### config.mk
export PLATFORM = asap7
export DESIGN_NAME = stopwatch_core_flat
export DESIGN_NICKNAME = d
export VERILOG_FILES = /design/src/rtl/stopwatch_if.sv /design/src/rtl/stopwatch_core.sv /design/src/flat_wrapper.sv
export SDC_FILE = /design/constraint.sdc
export NUM_CORES = 1
export LEC_CHECK = 0
export ABC_AREA = 1
export BUFFER_PORTS_ARGS = -buffer_cell BUFx2_ASAP7_75t_R
export CORE_MARGIN = 0.5
export CORE_UTILIZATION = 40
export CORNER = BC
export CTS_CLUSTER_DIAMETER = 20
export DETAILED_ROUTE_END_ITERATION = 7
export PLACE_DENSITY_LB_ADDON = 0.12
export SLEW_MARGIN = 20
export SYNTH_ARGS = -nofsm -noshare
export SYNTH_HDL_FRONTEND = slang
export SYNTH_SLANG_ARGS = --single-unit
export TNS_END_PERCENT = 10
### constraint.sdc
# times in ps, capacitances in fF
create_clock -name i_CLK -period 200 [get_ports i_CLK]
set_clock_uncertainty 5 [all_clocks]
set_input_delay 30 -clock i_CLK [delete_from_list [all_inputs] [get_ports i_CLK]]
set_output_delay 30 -clock i_CLK [all_outputs]
set_load 0.5 [all_outputs]
### src/rtl/stopwatch_if.sv
`default_nettype none
// ============================================================================
// Module  : stopwatch_if
// Brief   : Control inputs and BCD display outputs of the MM:SS stopwatch.
// Revision: 1.0
// ============================================================================
interface stopwatch_if;
   logic       i_TICK_CLK;
   logic       i_START;
   logic       i_CLEAR;
   logic [3:0] o_SEC_ONES;
   logic [3:0] o_SEC_TENS;
   logic [3:0] o_MIN_ONES;
   logic [3:0] o_MIN_TENS;
   logic       o_RUNNING;
   logic       o_WRAP;
`ifdef STOPWATCH_LAP_EN
   logic       i_LAP;
   logic       o_HOLD;
`endif

   modport master (
`ifdef STOPWATCH_LAP_EN
      output i_LAP,
      input  o_HOLD,
`endif
      output i_TICK_CLK, i_START, i_CLEAR,
      input  o_SEC_ONES, o_SEC_TENS, o_MIN_ONES, o_MIN_TENS, o_RUNNING, o_WRAP
   );

   modport slave (
`ifdef STOPWATCH_LAP_EN
      input  i_LAP,
      output o_HOLD,
`endif
      input  i_TICK_CLK, i_START, i_CLEAR,
      output o_SEC_ONES, o_SEC_TENS, o_MIN_ONES, o_MIN_TENS, o_RUNNING, o_WRAP
   );
endinterface
`default_nettype wire

### src/rtl/stopwatch_core.sv
`default_nettype none
// ============================================================================
// Module  : stopwatch_core
// Brief   : Four-digit BCD MM:SS stopwatch counting i_TICK_CLK rising edges;
//           optional lap hold enabled by macro STOPWATCH_LAP_EN.
// Revision: 1.0
// ============================================================================
module stopwatch_core #(
   parameter int unsigned MIN_TENS_MAX = 5
) (
   input  wire logic  i_CLK,
   input  wire logic  i_RST,
   stopwatch_if.slave sw
);
   localparam logic [3:0] c_MIN_TENS_MAX = 4'(MIN_TENS_MAX);

   typedef enum logic [1:0] {
      ST_IDLE  = 2'd0,
      ST_RUN   = 2'd1,
      ST_PAUSE = 2'd2
   } state_t;

   state_t     r_state;
   logic       r_prev_tick, r_prev_start;
   logic [3:0] r_sec_ones, r_sec_tens, r_min_ones, r_min_tens;
   logic       r_running, r_wrap;

   logic       w_tick, w_start_edge, w_clear;
   logic [3:0] w_sec_ones, w_sec_tens, w_min_ones, w_min_tens;
   logic       w_wrap;

   // Cascaded BCD increment; a paused clear overrides everything.
   always_comb begin
      w_tick       = sw.i_TICK_CLK & ~r_prev_tick;
      w_start_edge = sw.i_START & ~r_prev_start;
      w_clear      = (r_state == ST_PAUSE) && sw.i_CLEAR;
      w_sec_ones   = r_sec_ones;
      w_sec_tens   = r_sec_tens;
      w_min_ones   = r_min_ones;
      w_min_tens   = r_min_tens;
      w_wrap       = 1'b0;
      if (w_clear) begin
         w_sec_ones = 4'd0;
         w_sec_tens = 4'd0;
         w_min_ones = 4'd0;
         w_min_tens = 4'd0;
      end else if ((r_state == ST_RUN) && w_tick) begin
         if (r_sec_ones != 4'd9) begin
            w_sec_ones = r_sec_ones + 4'd1;
         end else begin
            w_sec_ones = 4'd0;
            if (r_sec_tens != 4'd5) begin
               w_sec_tens = r_sec_tens + 4'd1;
            end else begin
               w_sec_tens = 4'd0;
               if (r_min_ones != 4'd9) begin
                  w_min_ones = r_min_ones + 4'd1;
               end else begin
                  w_min_ones = 4'd0;
                  if (r_min_tens != c_MIN_TENS_MAX) begin
                     w_min_tens = r_min_tens + 4'd1;
                  end else begin
                     w_min_tens = 4'd0;
                     w_wrap     = 1'b1;
                  end
               end
            end
         end
      end
   end

   // Edge history loads even under reset so a level held through reset is not an edge.
   always_ff @(posedge i_CLK) begin
      r_prev_tick  <= sw.i_TICK_CLK;
      r_prev_start <= sw.i_START;
      if (i_RST) begin
         r_state    <= ST_IDLE;
         r_running  <= 1'b0;
         r_wrap     <= 1'b0;
         r_sec_ones <= 4'd0;
         r_sec_tens <= 4'd0;
         r_min_ones <= 4'd0;
         r_min_tens <= 4'd0;
      end else begin
         r_sec_ones <= w_sec_ones;
         r_sec_tens <= w_sec_tens;
         r_min_ones <= w_min_ones;
         r_min_tens <= w_min_tens;
         r_wrap     <= w_wrap;
         case (r_state)
            ST_IDLE: begin
               if (w_start_edge) begin
                  r_state   <= ST_RUN;
                  r_running <= 1'b1;
               end
            end
            ST_RUN: begin
               if (w_start_edge) begin
                  r_state   <= ST_PAUSE;
                  r_running <= 1'b0;
               end
            end
            ST_PAUSE: begin
               if (sw.i_CLEAR) begin
                  r_state   <= ST_IDLE;
                  r_running <= 1'b0;
               end else if (w_start_edge) begin
                  r_state   <= ST_RUN;
                  r_running <= 1'b1;
               end
            end
            default: begin
               r_state   <= ST_IDLE;
               r_running <= 1'b0;
            end
         endcase
      end
   end

   assign sw.o_RUNNING = r_running;
   assign sw.o_WRAP    = r_wrap;

`ifdef STOPWATCH_LAP_EN
   logic        r_prev_lap, r_hold;
   logic [15:0] r_snap, r_disp;
   logic        w_lap_edge, w_hold;
   logic [15:0] w_snap;

   // Snapshot captures the count as it stood when the lap edge arrived.
   always_comb begin
      w_lap_edge = sw.i_LAP & ~r_prev_lap;
      w_hold     = r_hold;
      w_snap     = r_snap;
      if (w_clear) begin
         w_hold = 1'b0;
      end else if (w_lap_edge && ((r_state == ST_RUN) || (r_state == ST_PAUSE))) begin
         w_hold = ~r_hold;
         if (!r_hold) begin
            w_snap = {r_min_tens, r_min_ones, r_sec_tens, r_sec_ones};
         end
      end
   end

   always_ff @(posedge i_CLK) begin
      r_prev_lap <= sw.i_LAP;
      if (i_RST) begin
         r_hold <= 1'b0;
         r_snap <= 16'd0;
         r_disp <= 16'd0;
      end else begin
         r_hold <= w_hold;
         r_snap <= w_snap;
         r_disp <= w_hold ? w_snap : {w_min_tens, w_min_ones, w_sec_tens, w_sec_ones};
      end
   end

   assign sw.o_HOLD     = r_hold;
   assign sw.o_MIN_TENS = r_disp[15:12];
   assign sw.o_MIN_ONES = r_disp[11:8];
   assign sw.o_SEC_TENS = r_disp[7:4];
   assign sw.o_SEC_ONES = r_disp[3:0];
`else
   assign sw.o_MIN_TENS = r_min_tens;
   assign sw.o_MIN_ONES = r_min_ones;
   assign sw.o_SEC_TENS = r_sec_tens;
   assign sw.o_SEC_ONES = r_sec_ones;
`endif
endmodule
`default_nettype wire

### src/flat_wrapper.sv
// flat-port wrapper written by rule: the top's interface ports become plain ports
module stopwatch_core_flat 
#(
   parameter int unsigned MIN_TENS_MAX = 5
)
  (i_CLK, i_RST, sw_i_TICK_CLK, sw_i_START, sw_i_CLEAR, sw_o_SEC_ONES, sw_o_SEC_TENS, sw_o_MIN_ONES, sw_o_MIN_TENS, sw_o_RUNNING, sw_o_WRAP);
  stopwatch_if sw_i ();
  input  wire logic i_CLK;
  input  wire logic i_RST;
  input wire logic [$bits(sw_i.i_TICK_CLK)-1:0] sw_i_TICK_CLK;
  input wire logic [$bits(sw_i.i_START)-1:0] sw_i_START;
  input wire logic [$bits(sw_i.i_CLEAR)-1:0] sw_i_CLEAR;
  output wire logic [$bits(sw_i.o_SEC_ONES)-1:0] sw_o_SEC_ONES;
  output wire logic [$bits(sw_i.o_SEC_TENS)-1:0] sw_o_SEC_TENS;
  output wire logic [$bits(sw_i.o_MIN_ONES)-1:0] sw_o_MIN_ONES;
  output wire logic [$bits(sw_i.o_MIN_TENS)-1:0] sw_o_MIN_TENS;
  output wire logic [$bits(sw_i.o_RUNNING)-1:0] sw_o_RUNNING;
  output wire logic [$bits(sw_i.o_WRAP)-1:0] sw_o_WRAP;
  assign sw_i.i_TICK_CLK = sw_i_TICK_CLK;
  assign sw_i.i_START = sw_i_START;
  assign sw_i.i_CLEAR = sw_i_CLEAR;
  assign sw_o_SEC_ONES = sw_i.o_SEC_ONES;
  assign sw_o_SEC_TENS = sw_i.o_SEC_TENS;
  assign sw_o_MIN_ONES = sw_i.o_MIN_ONES;
  assign sw_o_MIN_TENS = sw_i.o_MIN_TENS;
  assign sw_o_RUNNING = sw_i.o_RUNNING;
  assign sw_o_WRAP = sw_i.o_WRAP;
  stopwatch_core #(.MIN_TENS_MAX(MIN_TENS_MAX)) u_core (.i_CLK(i_CLK), .i_RST(i_RST), .sw(sw_i));
endmodule
# [Word-level counts from Yosys, hierarchy flattened]
# Cells that the tools add are included.
[totals] in_bits=5 register_bits=22 out_inout_bits=18
[classes] n_eq_ne=7 n_mux=13 addsub=4 n_reduce_logical=8 n_bitwise=8
[ops] operator="adder 4 x 1 -> 4 bit (second input constant)" count=4
[ops] operator="2-to-1 mux 4 bit" count=4
[ops] operator="!= test 4 x 3 -> 1 bit (second input constant)" count=2
[ops] operator="!= test 4 bit (second input constant)" count=2
[ops] operator="2-to-1 mux 2 bit" count=3
[ops] operator="NOT 1 bit" count=6
[ops] operator="one-hot mux 2 bit (3 select lines)" count=1
[ops] operator="OR reduction 6 bit" count=1
[ops] operator="2-to-1 mux 1 bit" count=4
[ops] operator="AND reduction 4 bit" count=1
[ops] operator="one-hot mux 1 bit (3 select lines)" count=1
[ops] operator="AND reduction 3 bit" count=1
[ops] operator="bitwise AND 1 bit" count=2
[ops] operator="equality test 2 x 1 -> 1 bit (second input constant)" count=1
[ops] operator="equality test 2 bit (second input constant)" count=1
[ops] operator="logical AND 1 bit" count=2
[ops] operator="zero test 2 bit" count=1
[ops] operator="!= test 2 x 1 -> 1 bit (second input constant)" count=1
[ops] operator="AND reduction 2 bit" count=1
[ops] operator="OR reduction 2 bit" count=1

# [Depth between registers and ports, before layout]
# Gate-level depths: netlist (run 1).
[logic_depth] ltp_word=5 depth_mapped=8

# [Worst setup path before layout (run 1)]
# Ideal clock, no wire load.
[synth_path] path_kind="reg2reg" from="register u_core.r_state[0]" to="register u_core.r_min_ones[2] (netlist: u_core.sw.o_MIN_ONES[2])" setup_ps=15.4 setup_slack_ps=16.4 arrival_ps=163.2 required_time_ps=179.6 period_less_slack_ps=183.6 path_buffers=0 path_stages_with_launch=9 cell_sequence="DFFHQNx1 > INVx3 > NAND2x2 > NOR2x2 > NAND2x2 > NOR2x2 > NAND2x2 > NAND2x2 > NOR2x2"
[synth_between] elab_chain_cells=3 elab_cells_between_ends=6 classes_between="eq/ne (2); reduce/logical (4)"
[synth_lines] element="start: declaration" line="stopwatch_core.sv:23" rtl="state_t r_state;"
[synth_lines] element="start signal: assignment" line="stopwatch_core.sv:77" rtl="r_state <= ST_IDLE;"
[synth_lines] element="start signal: assignment" line="stopwatch_core.sv:93" rtl="r_state <= ST_RUN;"
[synth_lines] element="start signal: assignment" line="stopwatch_core.sv:99" rtl="r_state <= ST_PAUSE;"
[synth_lines] element="equality test 2 x 1 -> 1 bit / equality test 2 bit (equally long branches)" line="stopwatch_core.sv:47, stopwatch_core.sv:36"
[synth_lines] element="logical AND 1 bit (on tied branches)" line="stopwatch_core.sv:47, stopwatch_core.sv:36"
[synth_lines] element="AND reduction 3 bit (no source line) / OR reduction 2 bit (equally long branches)"
[synth_lines] element="end signal: assignment" line="stopwatch_core.sv:87" rtl="r_min_ones <= w_min_ones;"
[synth_lines] element="end: declaration" line="stopwatch_core.sv:25" rtl="logic [3:0] r_sec_ones, r_sec_tens, r_min_ones, r_min_tens;"
# Parallel ways exist; a longest one is shown, timed or not.
# A chain may end at the register's enable or synchronous reset.

# [Final worst setup path (run 1)]
[layout_path] from="register u_core.r_state[0]" to="register u_core.r_min_tens[3] (netlist: u_core.sw.o_MIN_TENS[3])"
[layout_between] elab_chain_cells=3 elab_cells_between_ends=6 classes_between="eq/ne (2); reduce/logical (4)"
[layout_lines] element="equality test 2 x 1 -> 1 bit / equality test 2 bit (equally long branches)" line="stopwatch_core.sv:47, stopwatch_core.sv:36"
[layout_lines] element="logical AND 1 bit (on tied branches)" line="stopwatch_core.sv:47, stopwatch_core.sv:36"
[layout_lines] element="AND reduction 4 bit (no source line) / OR reduction 2 bit (equally long branches)"
[layout_lines] element="end signal: assignment" line="stopwatch_core.sv:88" rtl="r_min_tens <= w_min_tens;"
[layout_lines] element="end: declaration" line="stopwatch_core.sv:25"
# Parallel ways exist; a longest one is shown, timed or not.

==> metrics.csv, run 1 <==
stage,metric,value,unit
status,outcome,completed,
synth,sequential share of the synthesized area,35.2,%
synth,area of the mapped netlist,18.2,um2
hold_path,HP Class,in2reg,
routing,drt drc,0,
floorplan,Die X,7.75,um
global_routing,number of global-route vias before repair,1132,
global_routing,GRT overflow,0,
global_routing,Total GRT Usage,6.12,%
power_and_ir_drop,P_sw,0.0000700,W
synth,Post-synth ARST share,0,%
routing,DRT Pass-1 Iters,2,
routing,DRT antenna net count,0,
global_routing,busiest grt layer,M2,
timing,Slew @ Worst Pin,68.1,ps
clock_network,# clock sinks,22,
floorplan,Core Rows,24,
timing,Pins Over Slew Limit,0,
global_routing,GR Layer Usage M2,13.8,%
worst_setup_path,crit start category,register,
global_routing,M3 usage in global routing,11.6,%
run,Max Cap Viol,0,
routing,Vias/cell,5.22,
power_and_ir_drop,LEAKAGE,13.4,nW
timing,RSZ-0062 raised after global routing,no,
clock_network,Max Root-Sink Buffers,2,
timing,period utilization,90.8,%
finish,sequential cell area,6.42,um2
power_and_ir_drop,Sw Ratio,24.8,%
placed_design,GP Congestion,0.483,
synth,Ys Warns,1,
routing,1st-iter DRT viols,15,
floorplan,Initial Util,42.0,%
timing,# setup viols final,0,
clock_network,CTS buffer count,3,
timing,final worst path period need,182,ps
power_and_ir_drop,Comb pwr share,9.5,%
finish,nets,182,
power_and_ir_drop,PwrDens,12800,nW/um2
finish,Area Growth Syn to Fin,21.2,%
clock_network,clock root cell,BUFx2,
synth,Synth Net Count,149,
timing,Max transition margin,78.7,%
timing,Fin Setup TNS,0,ps
synth,"FF+latch count, synth",22,
routing,routed len/inst,1.17,um
clock_network,"Clk Latency, worst-skew pair",36,ps
synth,Cells after Synth,144,
finish,fillers,253,
worst_setup_path,R2R setup slack,18,ps
global_routing,first-pass GRT wire length,454,um
floorplan,chip height,7.75,um
worst_setup_path,CP Class,reg2reg,
synth,top post-synthesis cells by area,"DFFHQNx1 35%, NOR2x1 8.6%, NAND2x1 7.2%",
placed_design,I/O Buffers,22,
power_and_ir_drop,sequential share of power,60.0,%
global_routing,largest net degree at the start of global routing,13,
clock_network,CTS clock-pin slew for the worst setup and hold paths,28,ps
worst_setup_path,Max Fanout on Critical Path,7,
timing,Fin. Hold Viols,0,
timing,Max Freq,5510,MHz
routing,vias,1170,
worst_setup_path,crit path DAT,214,ps
power_and_ir_drop,worst vdd ir,2.98,mV
floorplan,I/O Pins,23,
floorplan,core area,43.4,um2
floorplan,die area,60.1,um2
finish,share of cells above drive strength 1,36.4,%
synth,number of library cell types mapped by synthesis,25,
worst_setup_path,Critical Path RT,232,ps
routing,Detailed Route WL,261,um
finish,Ant. Diodes,0,
worst_setup_path,Crit. End Element,register,
synth,"Avg Cell Area, Syn",0.127,um2
clock_network,H-tree depth,1,
power_and_ir_drop,Clk network pwr share,30.5,%
power_and_ir_drop,P_int,0.000212,W
synth,Yosys top cell by area,DFFHQNx1,
finish,post-layout util,50.9,%
finish,Multi-input gate area,10.3,um2
synth,Synth Flop Type,DFFHQNx1,
synth,Synth top area share,35.2,%
global_routing,GR Layer Usage M4,1.91,%
placed_design,post-DP HPWL,213,um
clock_network,clock tree from TritonCTS,built,
per-stage QoR:
| stage | setup WS, ps | cell area (um2) | power, W | hold WS [ps] | cells |
|---|---|---|---|---|---|
| after global placement | 9.51 | 21.3 | 0.000201 | 27.9 | 214 |
| after CTS | 6.47 | 22.0 | 0.000285 | 4.99 | 223 |
| final | 18.4 | 22.1 | 0.000282 | 5.77 | 224 |
| after detailed placement | 6.24 | 21.3 | 0.000201 | 28.1 | 214 |
| after floorplan | 16.4 | 18.2 | 0.000196 | 15.8 | 144 |
| after global routing | 10.9 | 22.1 | 0.000289 | 5.32 | 224 |
worst max-delay path, stage by stage, from the launching register on:
cell and delay, ps:
DFFHQNx1 51, INVx3 10, NAND2x2 13, NOR2x2 19, NAND2x2 24, NOR2x2 17
BUFx6f 19, NAND3x1 12, AOI21x1 8
synth_stat cells, types with 3 or more instances:
| cell | number |
|---|---|
| OAI21x1 | 7 |
| NAND2x2 | 4 |
| NAND2x1 | 15 |
| DFFHQNx1 | 22 |
| NOR2x1 | 18 |
| XOR2x2 | 4 |
| NOR2x2 | 4 |
| INVx3 | 3 |
| OA21x2 | 6 |
| AO21x1 | 5 |
| INVx2 | 4 |
| NAND3x1 | 6 |
| AOI21x1 | 10 |
| AND4x1 | 3 |
| AND2x2 | 3 |
| INVx1 | 19 |
sequential cells by signal (all words and copies together) (netlist names):
name	cells
u_core.r_prev_tick	1
u_core.sw.o_SEC_ONES	4
u_core.r_state	2
u_core.sw.o_MIN_ONES	4
u_core.sw.o_MIN_TENS	4
u_core.r_prev_start	1
u_core.sw.o_RUNNING	1
u_core.sw.o_SEC_TENS	4
u_core.sw.o_WRAP	1
power groups by stage:
stage          Clock (W)  Combinational (W)  Sequential (W)
2_1_floorplan          0          0.0000200        0.000176
5_1_grt        0.0000911          0.0000282        0.000170
4_1_cts        0.0000885          0.0000271        0.000169
3_3_place_gp           0          0.0000248        0.000176
3_5_place_dp           0          0.0000250        0.000176
6_report       0.0000862          0.0000269        0.000169
placed cells by master, fill, tap and decap left out, drive strengths merged:
cell type / count
BUF: 35
XOR2: 5
AND2: 3
OA21: 6
NAND2: 19
AOI21: 10
NOR2: 22
NAND3: 6
AO21: 5
NOR3: 1
OAI21: 7
AND4: 3
OR3: 1
INV: 26
DFFHQN: 22
AND3: 2
AOI211: 1
OR4: 1
XNOR2: 1
routing by layer:
metal	wire, um	share of wire, %
M4	14	5.4
M6	0	0
M7	0	0
M5	11	4.2
M2	114	44
M3	121	46
worst paths after layout:
kind	from	endpoint	cells past startpoint
max	u_core.r_state[0]$_SDFFE_PP0P_	u_core.sw.o_MIN_TENS[3]$_SDFFE_PP0P_	8
min	i_RST	u_core.r_state[1]$_SDFFE_PP0P_	3
max reg2reg	u_core.r_state[0]$_SDFFE_PP0P_	u_core.sw.o_MIN_TENS[3]$_SDFFE_PP0P_	8
min reg2reg	u_core.sw.o_MIN_ONES[3]$_SDFFE_PP0P_	u_core.sw.o_MIN_ONES[3]$_SDFFE_PP0P_	1
area by class of cell:
type	instances	area share, %
tap	48	6.33
inverter	26	5.80
sequential	22	29.0
clock buffer	4	1.52
timing repair buffer	31	10.8
multi-input combinational	93	46.6
timing repair:
item	in CTS	in global routing
setup endpoints to repair	0	1
hold endpoints to repair	3	0
hold buffers	5	0
setup buffers	0	1
resized for setup	0	0
kinds of logic after synthesis:
logic type                synth area share (%)
AOI/OAI and AO/OA                         17.6
xor gates and xnor gates                  5.36
buffers and inverters                     8.39
DFF                                       35.2
and+or+nand+nor                           33.5
Note: power is estimated with default switching activity, not from simulation.
==> run 2, diff against run 1 <==
--- a/config.mk
+++ b/config.mk
@@ -13,6 +13,7 @@
 export CTS_CLUSTER_DIAMETER = 20
 export DETAILED_ROUTE_END_ITERATION = 7
 export PLACE_DENSITY_LB_ADDON = 0.12
+export REMOVE_ABC_BUFFERS = 1
 export SLEW_MARGIN = 20
 export SYNTH_ARGS = -nofsm -noshare
 export SYNTH_HDL_FRONTEND = slang
==> constraint.sdc (replaced) <==
# times in ps, capacitances in fF
create_clock -name i_CLK -period 220 [get_ports i_CLK]
set_clock_uncertainty 5 [all_clocks]
set_input_delay 33 -clock i_CLK [delete_from_list [all_inputs] [get_ports i_CLK]]
set_output_delay 33 -clock i_CLK [all_outputs]
set_load 0.5 [all_outputs]
==> run 2 against run 1 <==
Compared with the run above:
- core utilization is 1.3 points lower
- final cell count down 2.7%
- register-to-register slack improved by 8 ps
- final area decreased by 2.6%
- sequential share of layout area rose by 0.79 points
- count of clock-buffer cells in the layout is 1 lower
- via count down 4.9%
- routed wire length shrank 3.1%
- clock power is 27% lower
- first-iteration DRC count grew 47%
- critical path depth unchanged
- critical path type unchanged
- critical endpoint is now u_core.sw.o_MIN_ONES[2]$_SDFFE_PP0P_
==> metrics.csv, run 2 (synthesis results as in run 1) <==
stage,metric,value,unit
timing,Max Freq,5180,MHz
finish,"commonest non-fill, non-tap cell in the layout",BUFx2,
clock_network,clock root cell,BUFx2,
hold_path,Hold Startpoint,sw_i_TICK_CLK,
power_and_ir_drop,Tot Pwr,0.000239,W
placed_design,pre-CTS setup slack,26.3,ps
hold_path,HP Class,in2reg,
finish,sequential cell area,6.42,um2
global_routing,first-pass GRT wire length,449,um
power_and_ir_drop,worst vdd ir,1.95,mV
placed_design,post-DP HPWL,209,um
timing,final worst path period need,193,ps
worst_setup_path,Critical Path Start,u_core.r_state[0]$_SDFFE_PP0P_,
timing,Fin. Hold Viols,0,
worst_setup_path,crit start category,register,
timing,# setup viols final,0,
routing,DRT M2 WL,113,um
timing,Max transition margin,78.7,%
clock_network,CTS clock-pin slew for the worst setup and hold paths,26,ps
worst_setup_path,Crit. End Element,register,
clock_network,clock tree from TritonCTS,built,
routing,M3 wire len,121,um
placed_design,GP Congestion,0.490,
global_routing,largest net degree at the start of global routing,12,
power_and_ir_drop,PwrDens,11100,nW/um2
clock_network,CTS Hold Bufs,3,
routing,drt drc,0,
finish,most frequent cells in the layout,"28 x BUFx2, 22 x DFFHQNx1, 19 x INVx1, 18 x NOR2x1, 15 x NAND2x1",
timing,Fin Setup TNS,0,ps
clock_network,setup repair bufs after CTS,0,
power_and_ir_drop,LEAKAGE,12.7,nW
floorplan,Initial Util,42.0,%
timing,Slew @ Worst Pin,68.0,ps
worst_setup_path,crit path DAT,215,ps
global_routing,Total GRT Usage,5.88,%
timing,Setup WS post-layout,26.8,ps
worst_setup_path,CP Class,reg2reg,
floorplan,Core Rows,24,
floorplan,I/O Pins,23,
placed_design,I/O Buffers,22,
worst_setup_path,Max Fanout on Critical Path,8,
clock_network,H-tree depth,1,
clock_network,"Clk Latency, worst-skew pair",34,ps
floorplan,chip height,7.75,um
clock_network,Max Root-Sink Buffers,2,
finish,Multi-input gate area,10.3,um2
routing,Vias/cell,5.11,
clock_network,cts repair resizes,0,
status,outcome,completed,
finish,fillers,228,
global_routing,number of global-route vias before repair,1157,
worst_setup_path,Critical Path RT,242,ps
timing,RSZ-0062 raised after global routing,no,
routing,Detailed Route WL,253,um
global_routing,GRT overflow,0,
timing,period utilization,87.8,%
floorplan,die area,60.1,um2
floorplan,Die X,7.75,um
routing,routed len/inst,1.16,um
floorplan,core area,43.4,um2
routing,DRT Pass-1 Iters,3,
finish,nets,177,
timing,Pins Over Slew Limit,0,
finish,Ant. Diodes,0,
routing,1st-iter DRT viols,22,
clock_network,# clock sinks,22,
worst_setup_path,r2r startpoint,u_core.r_state[0]$_SDFFE_PP0P_,
finish,share of cells above drive strength 1,34.1,%
routing,vias,1113,
run,Max Cap Viol,0,
routing,DRT antenna net count,0,
clock_network,CTS buffer count,3,
finish,Area Growth Syn to Fin,18.0,%
routing,M4 wire len,12,um
==> run 2: layout make-up <==
cell class                      count  share of cell area (%)
Multi-Input combinational cell     93                    47.8
Sequential cell                    22                    29.8
Timing Repair Buffer               26                    8.88
Tap cell                           48                    6.50
Inverter                           26                    5.96
Clock buffer                        3                    1.02
==> run 2: stage by stage <==
stage,hold slack (ps),util [%],std cells,area [um2]
final,3.54,49.6,218,21.5
after global routing,2.66,49.6,218,21.5
after CTS,2.97,49.6,218,21.5
after detailed placement,31.1,48.6,212,21.1
after global placement,31.0,48.6,212,21.1
after floorplan,18.8,-,141,18.0
==> run 2: path summary, 6_finish.rpt <==
check | to | slack [ps] | cells past startpoint
worst min-delay path | u_core.r_prev_tick$_DFF_P_ | 4 | 2
worst max-delay path | u_core.sw.o_MIN_ONES[2]$_SDFFE_PP0P_ | 27 | 8
worst min register to register | u_core.sw.o_MIN_ONES[3]$_SDFFE_PP0P_ | 33 | 1
worst max register to register | u_core.sw.o_MIN_ONES[2]$_SDFFE_PP0P_ | 27 | 8
==> run 2: critical path, stage by stage (launching register included) <==
cell	delay (ps)
DFFHQNx1	51
INVx3	10
NAND2x2	13
NOR2x2	18
NAND2x2	24
NOR2x2	26
NAND2x2	18
NAND2x2	9
NOR2x2	7
==> run 2: layer usage <==
layer / global-route usage, % / part of all wire, %
M2: 13.2 / 45
M3: 11.7 / 48
M4: 1.42 / 4.7
M5: 2.23 / 2.8
M6: 0 / 0
M7: 0 / 0
==> run 2: power breakdown <==
part           internal (W)  switching [W]  total [W]
combinational     0.0000103      0.0000126  0.0000230
sequential         0.000152     0.00000189   0.000154
clock             0.0000188      0.0000437  0.0000625
==> run 3, diff against run 2 <==
--- a/config.mk
+++ b/config.mk
@@ -12,6 +12,7 @@
 export CORNER = BC
 export CTS_CLUSTER_DIAMETER = 20
 export DETAILED_ROUTE_END_ITERATION = 7
+export GPL_ROUTABILITY_DRIVEN = 0
 export PLACE_DENSITY_LB_ADDON = 0.12
 export REMOVE_ABC_BUFFERS = 1
 export SLEW_MARGIN = 20
==> constraint.sdc (replaced) <==
# times in ps, capacitances in fF
create_clock -name i_CLK -period 190 [get_ports i_CLK]
set_clock_uncertainty 5 [all_clocks]
set_input_delay 28.5 -clock i_CLK [delete_from_list [all_inputs] [get_ports i_CLK]]
set_output_delay 28.5 -clock i_CLK [all_outputs]
set_load 0.5 [all_outputs]
==> run 3 against run 2 <==
Compared with the run above:
- die area did not move
- first-iteration DRC count fell by 100%
- register-to-register slack got worse by 17 ps
- critical path type unchanged
- largest cell class unchanged
==> metrics.csv, run 3 (synthesis results as in run 1) <==
stage,metric,value,unit
status,outcome,completed,
power_and_ir_drop,Sw Ratio,24.6,%
routing,routed len/inst,1.16,um
power_and_ir_drop,LEAKAGE,13.4,nW
worst_setup_path,CP Class,reg2reg,
worst_setup_path,Stages on worst setup path,8,
clock_network,cts repair resizes,0,
placed_design,post-DP HPWL,213,um
worst_setup_path,Slowest Stage Delay on Critical Path,51,ps
timing,# setup viols final,0,
floorplan,die area,60.1,um2
hold_path,worst hold endpoint,u_core.r_state[1]$_SDFFE_PP0P_,
floorplan,Die X,7.75,um
worst_setup_path,critical-path cell list,INVx3 > NAND2x2 > NOR2x2 > NAND2x2 > NOR2x2 > BUFx3 > NAND3x1 > AOI21x1,
timing,final worst path period need,180,ps
power_and_ir_drop,P_int,0.000223,W
clock_network,CTS clock-pin slew for the worst setup and hold paths,29,ps
finish,share of cells above drive strength 1,36.7,%
routing,vias,1188,
global_routing,first-pass GRT wire length,469,um
worst_setup_path,Crit. End Element,register,
placed_design,Area after DPL,21.4,um2
worst_setup_path,Critical R2R Capture,u_core.sw.o_MIN_TENS[3]$_SDFFE_PP0P_,
worst_setup_path,"Buf+Inv Stages, Crit Path",2,
global_routing,number of global-route vias before repair,1198,
clock_network,clock tree from TritonCTS,built,
finish,"commonest non-fill, non-tap cell in the layout",BUFx2,
worst_setup_path,critical path's top delay family,simple AND/OR/NAND/NOR gates,
routing,DRT antenna net count,0,
worst_setup_path,crit path DAT,210,ps
worst_setup_path,Critical Path RT,220,ps
clock_network,# clock sinks,22,
finish,Ant. Diodes,0,
worst_setup_path,worst r2r path cells,8,
worst_setup_path,r2r startpoint,u_core.r_state[0]$_SDFFE_PP0P_,
worst_setup_path,slowest CP cell,DFFHQNx1,
floorplan,chip height,7.75,um
clock_network,H-tree depth,1,
power_and_ir_drop,P_sw,0.0000729,W
hold_path,worst hold path depth,3,
power_and_ir_drop,PwrDens,13400,nW/um2
worst_setup_path,Max Fanout on Critical Path,7,
clock_network,CTS Hold Bufs,5,
power_and_ir_drop,Comb pwr share,9.5,%
global_routing,GRT overflow,0,
clock_network,clock root cell,BUFx2,
clock_network,Max Root-Sink Buffers,2,
routing,drt drc,0,
power_and_ir_drop,sequential share of power,60.1,%
timing,Slew @ Worst Pin,69.6,ps
power_and_ir_drop,worst vdd ir,2.52,mV
hold_path,HP Class,in2reg,
floorplan,I/O Pins,23,
timing,period utilization,94.8,%
timing,Fin. Hold Viols,0,
worst_setup_path,R2R setup slack,10,ps
finish,Area Growth Syn to Fin,21.3,%
finish,Finished Cell Area,22.1,um2
routing,Detailed Route WL,262,um
power_and_ir_drop,Clk network pwr share,30.4,%
routing,DRT Pass-1 Iters,1,
timing,RSZ-0062 raised after global routing,no,
worst_setup_path,crit start category,register,
timing,Max transition margin,78.3,%
clock_network,"Clk Latency, worst-skew pair",36,ps
hold_path,Hold Startpoint,i_RST,
floorplan,Initial Util,42.0,%
floorplan,core area,43.4,um2
placed_design,I/O Buffers,22,
run,Max Cap Viol,0,
global_routing,Total GRT Usage,6.23,%
floorplan,Core Rows,24,
routing,Vias/cell,5.28,
routing,1st-iter DRT viols,0,
timing,Pins Over Slew Limit,0,
finish,most frequent cells in the layout,"30 x BUFx2, 22 x DFFHQNx1, 19 x INVx1, 18 x NOR2x1, 15 x NAND2x1",
finish,nets,183,
timing,Max Freq,5550,MHz
timing,Fin Setup TNS,0,ps
clock_network,CTS buffer count,3,
global_routing,largest net degree at the start of global routing,13,
clock_network,setup repair bufs after CTS,0,
-- run 3: area by class of cell --
cell class | count | area [um2]
multi-input cells | 93 | 10.3
flip-flops and latches | 22 | 6.42
repair buffers | 32 | 2.41
clock buffers | 4 | 0.335
fillers | 251 | 21.3
well taps | 48 | 1.40
inverters | 26 | 1.28
-- run 3: worst max path at each step --
stage / slack (ps) / startpoint / endpoint
final: 10 / u_core.r_state[0]$_SDFFE_PP0P_ / u_core.sw.o_MIN_TENS[3]$_SDFFE_PP0P_
after floorplan: 6 / u_core.r_state[0]$_SDFFE_PP0P_ / u_core.sw.o_MIN_ONES[2]$_SDFFE_PP0P_
after detailed placement: 7 / u_core.r_state[0]$_SDFFE_PP0P_ / u_core.sw.o_MIN_TENS[0]$_SDFFE_PP0P_
after global placement: 10 / u_core.r_state[0]$_SDFFE_PP0P_ / u_core.sw.o_MIN_TENS[1]$_SDFFE_PP0P_
after global routing: 3 / u_core.r_state[0]$_SDFFE_PP0P_ / u_core.sw.o_MIN_ONES[2]$_SDFFE_PP0P_
after CTS: 11 / u_core.r_state[0]$_SDFFE_PP0P_ / u_core.sw.o_MIN_ONES[2]$_SDFFE_PP0P_
-- run 3: tightest hold or removal path, cell delays in order --
cell	delay (ps)
BUFx2	10
BUFx2	12
AOI211x1	6
-- run 3: per-layer routing --
metal | up-vias | GRT usage (%) | wire length (um) | share of wire, %
M3 | 34 | 12.5 | 129 | 49
M6 | 0 | 0 | 0 | 0
M4 | 15 | 1.63 | 12 | 4.6
M5 | 0 | 2.52 | 9 | 3.4
M1 | 514 | - | - | -
M2 | 625 | 13.7 | 111 | 42
M7 | - | 0 | 0 | 0
-- run 3: stage by stage --
stage,std cells,worst slack (ps),hold slack (ps),util (%),power (W)
after global placement,216,10.3,26.5,49.4,0.000211
after detailed placement,216,6.76,26.8,49.4,0.000211
after floorplan,141,6.41,14.3,-,0.000205
after CTS,225,10.7,1.75,51.0,0.000300
final,225,9.94,2.52,51.0,0.000296
after global routing,225,2.50,1.33,51.0,0.000306
-- run 3: power groups by stage --
stage,clock network (W),logic [W],registers (W)
6_report,0.0000900,0.0000281,0.000178
2_1_floorplan,0,0.0000196,0.000185
5_1_grt,0.0000977,0.0000296,0.000179
4_1_cts,0.0000938,0.0000284,0.000178
3_5_place_dp,0,0.0000261,0.000185
3_3_place_gp,0,0.0000260,0.000185
